**config.mk**
```make
export PLATFORM = ihp-sg13g2
export DESIGN_NAME = fifo_stream_reader
export DESIGN_NICKNAME = d
export VERILOG_FILES = /design/src/rtl/fifo_stream_reader.sv
export SDC_FILE = /design/constraint.sdc
export NUM_CORES = 1
export LEC_CHECK = 0
export ABC_AREA = 1
export BUFFER_PORTS_ARGS = -buffer_cell sg13g2_buf_2
export CAP_MARGIN = 20
export CORE_UTILIZATION = 54
export DETAILED_ROUTE_END_ITERATION = 16
export MAX_ROUTING_LAYER = Metal4
export PLACE_DENSITY_LB_ADDON = 0.12
export SLEW_MARGIN = 10
export SYNTH_ARGS = -nofsm -noshare
export SYNTH_HDL_FRONTEND = slang
export SYNTH_SLANG_ARGS = --single-unit
export TNS_END_PERCENT = 50
```
**constraint.sdc**
```tcl
create_clock -name rclk -period 2.3 [get_ports rclk]
set_clock_uncertainty 0.2 [all_clocks]
set_input_delay 0.46 -clock rclk [delete_from_list [all_inputs] [get_ports rclk]]
set_output_delay 0.46 -clock rclk [all_outputs]
set_load 0.005 [all_outputs]
```
**src/rtl/fifo_stream_reader.sv**
```systemverilog
// Purpose : drains a first-word-fall-through FIFO read port into a valid/ready
//           stream through a 2-entry buffer, frames it with m_last and counts beats.
// Latency : a word at the FIFO head with an empty buffer appears on m_valid 1 cycle later.
// Backpressure: fifo_rd_en depends only on registered occupancy, so there is no
//           combinational path from m_ready to it. The second buffer entry absorbs
//           the word that is popped in the cycle m_ready drops.
// Ports   : rclk/rst_n clock and async active-low reset; en/flush control;
//           fifo_rd_en/fifo_rdata/fifo_rempty FIFO read side;
//           m_data/m_valid/m_last/m_ready output stream; beat_count delivered beats.
module fifo_stream_reader #(
  parameter int DATA_WIDTH = 32,
  parameter int BURST_LEN  = 16,
  parameter int CNT_WIDTH  = 16
) (
  input  logic                  rclk,
  input  logic                  rst_n,
  input  logic                  en,
  input  logic                  flush,
  output logic                  fifo_rd_en,
  input  logic [DATA_WIDTH-1:0] fifo_rdata,
  input  logic                  fifo_rempty,
  output logic [DATA_WIDTH-1:0] m_data,
  output logic                  m_valid,
  output logic                  m_last,
  input  logic                  m_ready,
  output logic [CNT_WIDTH-1:0]  beat_count
);

  localparam int               IDX_W    = (BURST_LEN > 1) ? $clog2(BURST_LEN) : 1;
  localparam logic [IDX_W-1:0] IDX_LAST = IDX_W'(BURST_LEN - 1);

  typedef enum logic [1:0] {S_EMPTY, S_ONE, S_TWO} state_t;

  state_t                state;
  logic [DATA_WIDTH-1:0] head_q;
  logic [DATA_WIDTH-1:0] tail_q;
  logic [IDX_W-1:0]      idx_q;
  logic                  push;
  logic                  pop;

  // rst_n in the term keeps the pop strobe low for the whole reset window,
  // not just from the first edge after reset asserts.
  assign fifo_rd_en = rst_n & en & ~flush & ~fifo_rempty & (state != S_TWO);
  assign push       = fifo_rd_en;
  assign pop        = m_valid & m_ready;

  assign m_valid = (state != S_EMPTY);
  assign m_data  = head_q;
  assign m_last  = m_valid & (idx_q == IDX_LAST);

  always_ff @(posedge rclk or negedge rst_n) begin
    if (!rst_n) begin
      state      <= S_EMPTY;
      head_q     <= '0;
      tail_q     <= '0;
      idx_q      <= '0;
      beat_count <= '0;
    end else begin
      // A handshake in the flush cycle really happened downstream, so it is counted.
      if (pop) beat_count <= beat_count + CNT_WIDTH'(1);

      if (flush) begin
        state <= S_EMPTY;
        idx_q <= '0;
      end else begin
        if (pop) idx_q <= (idx_q == IDX_LAST) ? '0 : idx_q + IDX_W'(1);

        unique case (state)
          S_EMPTY: begin
            if (push) begin
              head_q <= fifo_rdata;
              state  <= S_ONE;
            end
          end
          S_ONE: begin
            if (push && pop) begin
              head_q <= fifo_rdata;        // streaming: new word replaces the one leaving
            end else if (push) begin
              tail_q <= fifo_rdata;
              state  <= S_TWO;
            end else if (pop) begin
              state  <= S_EMPTY;
            end
          end
          S_TWO: begin
            // fifo_rd_en is low in this state, so only a pop can change it
            if (pop) begin
              head_q <= tail_q;
              state  <= S_ONE;
            end
          end
          default: state <= S_EMPTY;
        endcase
      end
    end
  end

endmodule

```
**Word-level counts from Yosys, hierarchy flattened**

Cells that the tools add are included.
W data, S select, Z words.

- Register bits after elaboration: 86
- Logic and storage cells: 49

- Bitwise operators: 9
- Eq/ne operators: 11
- Mux-type cells: 14
- Add/subtract/negate cells: 2
- Reductions and logical operators: 8

Operators by type and width:

| operator | number |
|---|---|
| $mux W32 | 3 |
| $pmux W32 S3 | 1 |
| $add A16 B1 Y16 const B | 1 |
| $mux W2 | 6 |
| $mux W4 | 3 |
| $ne A3 B3 Y1 const B | 3 |
| $ne A2 B2 Y1 const B | 4 |
| $reduce_and A4 Y1 | 2 |
| $and A1 B1 Y1 | 6 |
| $pmux W2 S3 | 1 |
| $reduce_and A5 Y1 | 1 |
| $add A4 B1 Y4 const B | 1 |
| $eq A4 B4 Y1 const B | 1 |
| $ne A4 B4 Y1 const B | 1 |
| $reduce_bool A2 Y1 | 2 |
| $not A1 Y1 | 3 |
| $reduce_bool A3 Y1 | 1 |
| $eq A2 B1 Y1 const B | 1 |
| $eq A2 B2 Y1 const B | 1 |
| $logic_not A2 Y1 | 1 |
| $logic_and A1 B1 Y1 | 1 |

**Longest topological paths before layout**

Gate-level depths: netlist of the first run.

- Depth after elaboration: 8
- Gate-level depth with buffers: 11
- Depth with buffers taken out: 9

**Least setup slack after synthesis of the first run**

No wires, ideal clock.

- Path type: input to register
- Start: input m_ready
- End: register beat_count[15]
- Cell stages on the path: 8
- Arrival time: 1.363 ns
- Setup time: 0.122 ns
- Path buffers: 0
- Setup slack: 0.615 ns
- Required time: 1.978 ns
- Cell sequence: inv_1 > nor2_2 > inv_4 > nor3_2 > nand3_1 > nor3_2 > nand3_1 > xnor2_1

- Word-level cells in the longest chain between the ends: 1

RTL lines:

| item | RTL line | RTL |
|---|---|---|
| start: declaration | 25 | `input logic m_ready,` |
| $and A1 B1 Y1 | 45 | `assign pop = m_valid & m_ready;` |
| end signal: assignment | 60 | `if (pop) beat_count <= beat_count + CNT_WIDTH'(1);` |
| end: declaration | 26 | `output logic [CNT_WIDTH-1:0] beat_count` |

No other way between the ends.
A chain may end at the register's enable or synchronous reset.

**Final worst setup path of the first run**

- Start: register state[1]
- End: output fifo_rd_en

- Word-level cells in the longest chain between the ends: 2

RTL lines:

| item | RTL line | RTL |
|---|---|---|
| start: declaration | 34 | `state_t state;` |
| start signal: assignment | 53 | `state <= S_EMPTY;` |
| start signal: assignment | 63 | `state <= S_EMPTY;` |
| start signal: assignment | 72 | `state <= S_ONE;` |
| $ne A2 B2 Y1 | 43 | `assign fifo_rd_en = rst_n & en & ~flush & ~fifo_rempty & (state != S_TWO);` |
| $and A1 B1 Y1 | 43 |  |
| end: declaration | 19 | `output logic fifo_rd_en,` |

No other way between the ends.

==> flow_summary.toml, run 1 <==
[finish]
layout-drive-gt1-share_pct = 19.79
areaGrowthSynthToFinish_pct = 20.77
final_util_pct = 67.48
diodes = 0
nets = 591
stdcell_count = 561

[worst_setup_path]
worst-setup-path-type = "reg2out"
end_kind = "primary output"
critPathLaunchType = "register"
crit_path_frequent_cell = "nor2_1"
path_cells = "inv_1 -> nor2_1 -> buf_1 -> nor2_1 -> buf_2"
critPathTopFamily = "buffers and inverters"
arrival_ns = 1.23
slowest_stage = "nor2_1"
path_buf_inv = 3
slowest_delay_ns = 0.25
worstPathRequired_ns = 1.64
cp_max_fo = 8

[synth]
synth_area_leaders = "dfrbpq_1 61%, a21oi_1 8.9%, nor2_1 8.3%, o21ai_1 4.6%, nand2_1 4.1%"
ys_types = 22
synth_top_area_share_pct = 60.98
synthCells = 418
yosys_warnings = 1
synth.largest_area_cell = "dfrbpq_1"
synthesis.nets = 456
synth_common_cells = "86 x dfrbpq_1, 79 x nor2_1, 68 x a21oi_1"
synth-seq-cells = 86
yosys.cell_count.top_type = "dfrbpq_1"
synth_flop_cell = "dfrbpq_1"
yosysSeqAreaShare_pct = 60.98
synth_area_sq_um = 6909
syn_avg_cell_area_sq_um = 16.53

[worst_hold_path]
min_path_type = "reg2reg"

[timing]
drv_fanout = 1
slew_headroom_pct = 87.51
fin_crit_ns = 1.886
grt_setup_unrepaired = "no"
setup_violations = 0
fmax_ghz = 0.5302
whs_ns = 0.08961
hold_violations = 0
slew_viol_final = 0
setup-tns-final_ns = 0
tightest_slew_ns = 0.3132
finalCritPeriodShare_pct = 82.01

[routing]
vias = 3097
dr.pass1.iters = 4
wl_metal3_mm = 5.406
wirelength_mm = 12.43
wl_metal2_mm = 6.877
ant_nets = 0
drt_iter0_drc = 169
wl_per_cell_um = 22.15
wl_metal4_um = 141
vias_per_cell = 5.520
drc_errors = 0

[die]
die_h_um = 148.1
nWellTaps = 0
core_sq_um = 12370
dieArea_sq_um = 21940
std_cell_rows = 29
fp.dieW_um = 148.1
io_pins = 89
initial_core_util_pct = 55.88

[pwr]
peakVddDrop_mv = 5.102
power_leakage_uw = 0.2950
p_per_area_nw_per_um2 = 474.8
finalPower_uw = 3962

[place]
dpl.cell_count = 534
portBuffers = 88
gp_congestion = 0.6260
dp_hpwl_mm = 9.756

[clock_network]
cts_buffers = 17
htreeDepth = 4
clk_path_buf_depth = 2
cts_hold_buf = 0
root_buffer = "buf_4"
cts_tree = "done"
post_cts_resized = 0
post-cts-setup-buffers = 0
cts_num_sinks = 86
clk_latency_ns = 0.34
path_clk_slew_ns = 0.04

[global_routing]
track_usage_pct = 11.22
antenna_found_initial = 0
grt_pass1_wl_mm = 20.22
globalRoute.totalOverflow = 0
grt_pass1_vias = 3273
grt_max_degree = 17

[outcome]
violations = "fanout limit"
outcome = "complete, but fails checks"

[flow_run]
drv_cap = 0
## per-stage QoR
step / worst slack [ns] / area, sq um
6_report: 0.4139 / 8344
5_1_grt: 0.3023 / 8344
4_1_cts: 0.4054 / 8344
3_5_place_dp: 0.3156 / 7898
2_1_floorplan: 0.6147 / 6909
3_3_place_gp: 0.3768 / 7898
## worst paths after layout
path,start,end,depth (start not counted),slack [ns]
setup / recovery,state[1],fifo_rd_en,5,0.41
hold / removal,beat_count[2],beat_count[2],1,0.09
setup reg to reg,beat_count[1],beat_count[15],8,0.55
hold reg to reg,beat_count[2],beat_count[2],1,0.09
max in group asynchronous,rst_n,beat_count[10],5,0.78
min in group asynchronous,rst_n,tail_q[5],1,0.17
## report_power, final
part	internal, uW	switching (uW)
clock network	537	385
registers	2430	115
logic	252	243
## cell families after synthesis
family	Yosys count	share of synthesized area, %
and+or+nand+nor	140	15.73
AOI/OAI and AO/OA	107	14.29
DFF	86	60.98
buffers and inverters	74	6.696
xor gates and xnor gates	11	2.311
## cell type report
class / count / area, sq um
clock buffers: 17 / 391.9
clock inverters: 10 / 54.43
fillers: 627 / 4021
inverters: 52 / 288.5
multi-input cells: 258 / 2234
flip-flops and latches: 86 / 4213
repair buffers: 138 / 1163
## layout by cell type (no fill, tap or decap)
master and n:
nand2_1 39, nand4_1 2, a221oi_1 2, buf_1 49
buf_8 16, inv_1 61, and2_1 2, o21ai_1 35
buf_2 89, a21o_1 1, inv_4 1, nor2_1 79
nor3_2 3, xor2_1 4, nor2b_1 3, buf_4 1
and3_1 1, nor2_2 1, a21oi_1 68, a22oi_1 1
nor3_1 6, xnor2_1 7, dfrbpq_1 86, nand3_1 4
## per-layer routing
| layer | vias up | GRT usage, % | part of all wire, % |
|---|---|---|---|
| Metal1 | 1688 | - | - |
| Metal2 | 1364 | 20.95 | 55 |
| Metal3 | 45 | 12.34 | 44 |
| Metal4 | 0 | 0.04198 | 1.1 |
| Metal5 | - | - | 0 |
## state kept, by name, summed over array words and instances (netlist names)
name and flops:
m_data 32, tail_q 32, beat_count 16, idx_q 4
state 2
Note: power is estimated with default switching activity, not from simulation.
==> run 2, diff against run 1 <==
CORE_UTILIZATION = 49   (was 54)
clock period = 1.67 ns   (was 2.3 ns; I/O delays follow)
==> run 2 against run 1 <==
The flow still finishes with violations (fanout limit); sequential cell count did not move; final area is 8.1% higher; global-route usage down 0.80 points; non-clock buffer count up 42; register-to-register slack got worse by 0.39 ns; clock power increased by 37%; total power is 39% higher; core utilization down 2.3 points; worst hold slack worse by 0.0096 ns; critical path type unchanged; highest routed layer unchanged.
==> flow_summary.toml, run 2 (synthesis results as in run 1) <==
[pwr]
peakVddDrop_mv = 15.43
finalPower_uw = 5496
p_per_area_nw_per_um2 = 609.4
power_leakage_uw = 0.3668

[worst_setup_path]
r2r_setup_slack_ns = 0.16
worst-setup-path-type = "reg2out"
arrival_ns = 1.01
critPathLaunchType = "register"
slowest_delay_ns = 0.21
cp_max_fo = 8
critPathTopFamily = "buffers and inverters"
r2r_cells = 8
path_cells = "inv_1 -> nor2_1 -> buf_1 -> nor2_1 -> buf_2"
slowest_stage = "dfrbpq_1"
end_kind = "primary output"
r2r-start = "beat_count[1]"
crit_path_frequent_cell = "nor2_1"
r2r-end = "beat_count[15]"
path_buf_inv = 3
worstPathRequired_ns = 1.14

[finish]
final_common_cell = "buf_2"
stdcell_count = 603
areaGrowthSynthToFinish_pct = 30.51
diodes = 0
final_util_pct = 65.17
layout-drive-gt1-share_pct = 21.23
final_cell_mix = "99 x buf_2, 86 x dfrbpq_1, 79 x nor2_1"
fillers = 674
nets = 633

[timing]
finalCritPeriodShare_pct = 92.71
grt_setup_unrepaired = "no"
setup_violations = 0
hold_violations = 0
fin_crit_ns = 1.548
slew_viol_final = 0
fmax_ghz = 0.6459
slew_headroom_pct = 90.28
setup-tns-final_ns = 0
drv_fanout = 1
tightest_slew_ns = 0.2438

[clock_network]
clk_latency_ns = 0.34
post_cts_resized = 0
cts_buffers = 17
path_clk_slew_ns = 0.03
htreeDepth = 4
cts_tree = "done"
clk_path_buf_depth = 2
cts_num_sinks = 86
post-cts-setup-buffers = 0
cts_hold_buf = 32
root_buffer = "buf_4"

[place]
dpl.cell_count = 544
gp_congestion = 0.6176
dp_hpwl_mm = 9.418
portBuffers = 88

[routing]
vias = 3199
wl_per_cell_um = 20.37
drt_iter0_drc = 129
wirelength_mm = 12.29
vias_per_cell = 5.305
dr.pass1.iters = 4
ant_nets = 0
drc_errors = 0

[global_routing]
track_usage_pct = 10.42
grt_pass1_vias = 3314
antenna_found_initial = 0
globalRoute.totalOverflow = 0
grt_pass1_wl_mm = 20.20
grt_max_degree = 17

[worst_hold_path]
holdPathEnd = "beat_count[15]"
hold_start = "beat_count[15]"
hold_depth = 1
min_path_type = "reg2reg"

[die]
dieArea_sq_um = 23640
die_h_um = 153.7
initial_core_util_pct = 49.93
std_cell_rows = 31
core_sq_um = 13840
fp.dieW_um = 153.7
nWellTaps = 0
io_pins = 89

[outcome]
violations = "fanout limit"
outcome = "complete, but fails checks"

[flow_run]
drv_cap = 0
-- run 2: cell count changes in the layout (fill, tap and decap cells not counted), sizes merged --
cell	before	now
buf	155	165
dlygate4sd3	0	32
-- run 2: power by group --
part,switching (uW),internal [uW]
logic,336,392
clock network,524,740
registers,157,3350
-- run 2: area by class of cell --
| class | instances | area [sq um] | share of cell area (%) |
|---|---|---|---|
| flip-flops and latches | 86 | 4213 | 46.72 |
| multi-input cells | 258 | 2234 | 24.77 |
| repair buffers | 180 | 1836 | 20.36 |
| clock buffers | 17 | 391.9 | 4.346 |
| inverters | 52 | 288.5 | 3.199 |
| clock inverters | 10 | 54.43 | 0.6036 |
-- run 2: how the worst max path moves through the flow --
stage | to | startpoint | cells after the start
global placement | m_data[7] | rst_n | 10
finish | fifo_rd_en | state[1] | 5
detailed placement | m_data[3] | rst_n | 10
floorplan | beat_count[15] | m_ready | 8
CTS | fifo_rd_en | state[1] | 5
global route | fifo_rd_en | state[1] | 5
-- run 2: layer usage --
layer | global-route usage [%] | vias to the layer above | wire [um]
Metal5 | - | - | 0
Metal4 | 0 | 0 | 200
Metal3 | 11.69 | 47 | 5316
Metal2 | 19.16 | 1381 | 6770
Metal1 | - | 1771 | -
-- run 2: per-stage QoR --
stage          hold slack (ns)  worst slack, ns  instance area [sq um]
6_report               0.07997           0.1217                   9018
4_1_cts                0.08718          0.09100                   9018
3_5_place_dp           0.07467         -0.03793                   8049
5_1_grt                 0.1030         0.008321                   9018
3_3_place_gp           0.07313          0.01305                   8049
2_1_floorplan          0.06790           0.1107                   6909
==> run 3, diff against run 2 <==
CORE_UTILIZATION = 54   (was 49)
clock period = 1.9 ns   (was 1.67 ns; I/O delays follow)
==> run 3 against run 2 <==
The run still ends with fanout limit unresolved; clock power down 12%; non-clock buffer count down 36; via count fell by 5.6%; sequential cell count unchanged; global-route usage grew 0.55 points; critical endpoint unchanged.
==> flow_summary.toml, run 3 (synthesis results as in run 1) <==
[timing]
hold_violations = 0
fmax_ghz = 0.5781
grt_setup_unrepaired = "no"
setup-tns-final_ns = 0
slew_viol_final = 0
whs_ns = 0.02641
tightest_slew_ns = 0.2651
fin_crit_ns = 1.730
setup_violations = 0
drv_fanout = 1
finalCritPeriodShare_pct = 91.04
slew_headroom_pct = 89.43

[die]
core_sq_um = 12370
nWellTaps = 0
io_pins = 89
initial_core_util_pct = 55.88
die_h_um = 148.1
std_cell_rows = 29
fp.dieW_um = 148.1
dieArea_sq_um = 21940

[clock_network]
post-cts-setup-buffers = 0
clk_path_buf_depth = 2
root_buffer = "buf_4"
htreeDepth = 4
cts_buffers = 17
cts_tree = "done"
cts_num_sinks = 86
clk_latency_ns = 0.34
path_clk_slew_ns = 0.04

[finish]
area.sequential_sq_um = 4213
multi_input_area_sq_um = 2234
diodes = 0
areaGrowthSynthToFinish_pct = 21.72
final_common_cell = "buf_2"
fillers = 619
postLayoutCellArea_sq_um = 8410
final_cell_mix = "91 x buf_2, 86 x dfrbpq_1, 79 x nor2_1"
nets = 597
layout-drive-gt1-share_pct = 19.93

[routing]
top_layer = "Metal4"
vias_per_cell = 5.326
wirelength_mm = 12.19
wl_metal4_um = 190
wl_per_cell_um = 21.50
drc_errors = 0
ant_nets = 0
vias = 3020
drt_iter0_drc = 151
wl_metal3_mm = 5.306
dr.pass1.iters = 5
wl_metal2_mm = 6.693

[worst_setup_path]
worst-setup-path-type = "reg2out"
arrival_ns = 1.15
critPathLaunchType = "register"
worstPathRequired_ns = 1.32
cp_max_fo = 8
path_cells = "inv_1 -> nor2_1 -> buf_2 -> nor2_1 -> buf_2"
slowest_delay_ns = 0.22
slowest_stage = "nor2_1"
end_kind = "primary output"

[global_routing]
grt_pass1_vias = 3177
track_usage_pct = 10.97
antenna_found_initial = 0
grt_max_degree = 17
grt_pass1_wl_mm = 19.67
globalRoute.totalOverflow = 0

[place]
portBuffers = 88
dp_hpwl_mm = 9.542
gp_congestion = 0.6329
placed_cell_area_sq_um = 7929

[pwr]
p_per_area_nw_per_um2 = 569.6
power_leakage_uw = 0.2941
peakVddDrop_mv = 6.564

[worst_hold_path]
min_path_type = "in2reg"

[outcome]
outcome = "complete, but fails checks"
violations = "fanout limit"

[flow_run]
drv_cap = 0
## run 3: cell count changes in the layout (fill, tap and decap cells not counted), sizes merged
cell,before,now
dlygate4sd3,32,2
buf,165,159
## run 3: critical path: cells and delay by family (launching register included)
family                 cells  cell delay (ns)
buffers and inverters      3             0.32
and+or+nand+nor            2             0.29
DFF                        1             0.21
## run 3: final timing paths
path	slack, ns	cells after the start	endpoint	from
worst min register to register	0.09	2	tail_q[30]	tail_q[30]
max in group asynchronous	0.60	4	beat_count[7]	rst_n
min in group asynchronous	0.10	1	m_data[5]	rst_n
worst max-delay path	0.17	5	fifo_rd_en	state[1]
worst min-delay path	0.03	3	tail_q[8]	fifo_rdata[8]
worst max register to register	0.29	8	beat_count[15]	beat_count[1]
## run 3: routing by layer
layer / vias to the layer above / track usage (%)
Metal5: - / -
Metal4: 0 / 0.1050
Metal3: 37 / 12.36
Metal2: 1281 / 20.03
Metal1: 1702 / -
## run 3: what timing repair did
action | in CTS | in global routing
hold buffers | 0 | 2
resized for setup | 0 | 1
hold endpoints to repair | 0 | 2
setup endpoints to repair | 0 | 1
## run 3: per-stage QoR
| step | worst slack [ns] | total power [uW] | instances | util, % |
|---|---|---|---|---|
| after floorplan | 0.2947 | 3345 | 418 | - |
| after global placement | 0.1272 | 3690 | 538 | 64.12 |
| after global routing | 0.05462 | 5012 | 567 | 68.01 |
| final | 0.1702 | 4791 | 567 | 68.01 |
| after detailed placement | 0.04880 | 3720 | 538 | 64.12 |
| after CTS | 0.1100 | 4834 | 565 | 67.73 |
## run 3: layout make-up
type / instances / area share [%]
clock buffers: 17 / 4.660
clock inverters: 10 / 0.6472
flip-flops and latches: 86 / 50.10
repair buffers: 144 / 14.61
multi-input cells: 258 / 26.56
inverters: 52 / 3.430
## run 3: report_power, final
part / switching [uW] / internal [uW] / total, uW
Sequential: 137 / 2940 / 3080
Clock: 457 / 651 / 1110
Combinational: 296 / 308 / 604
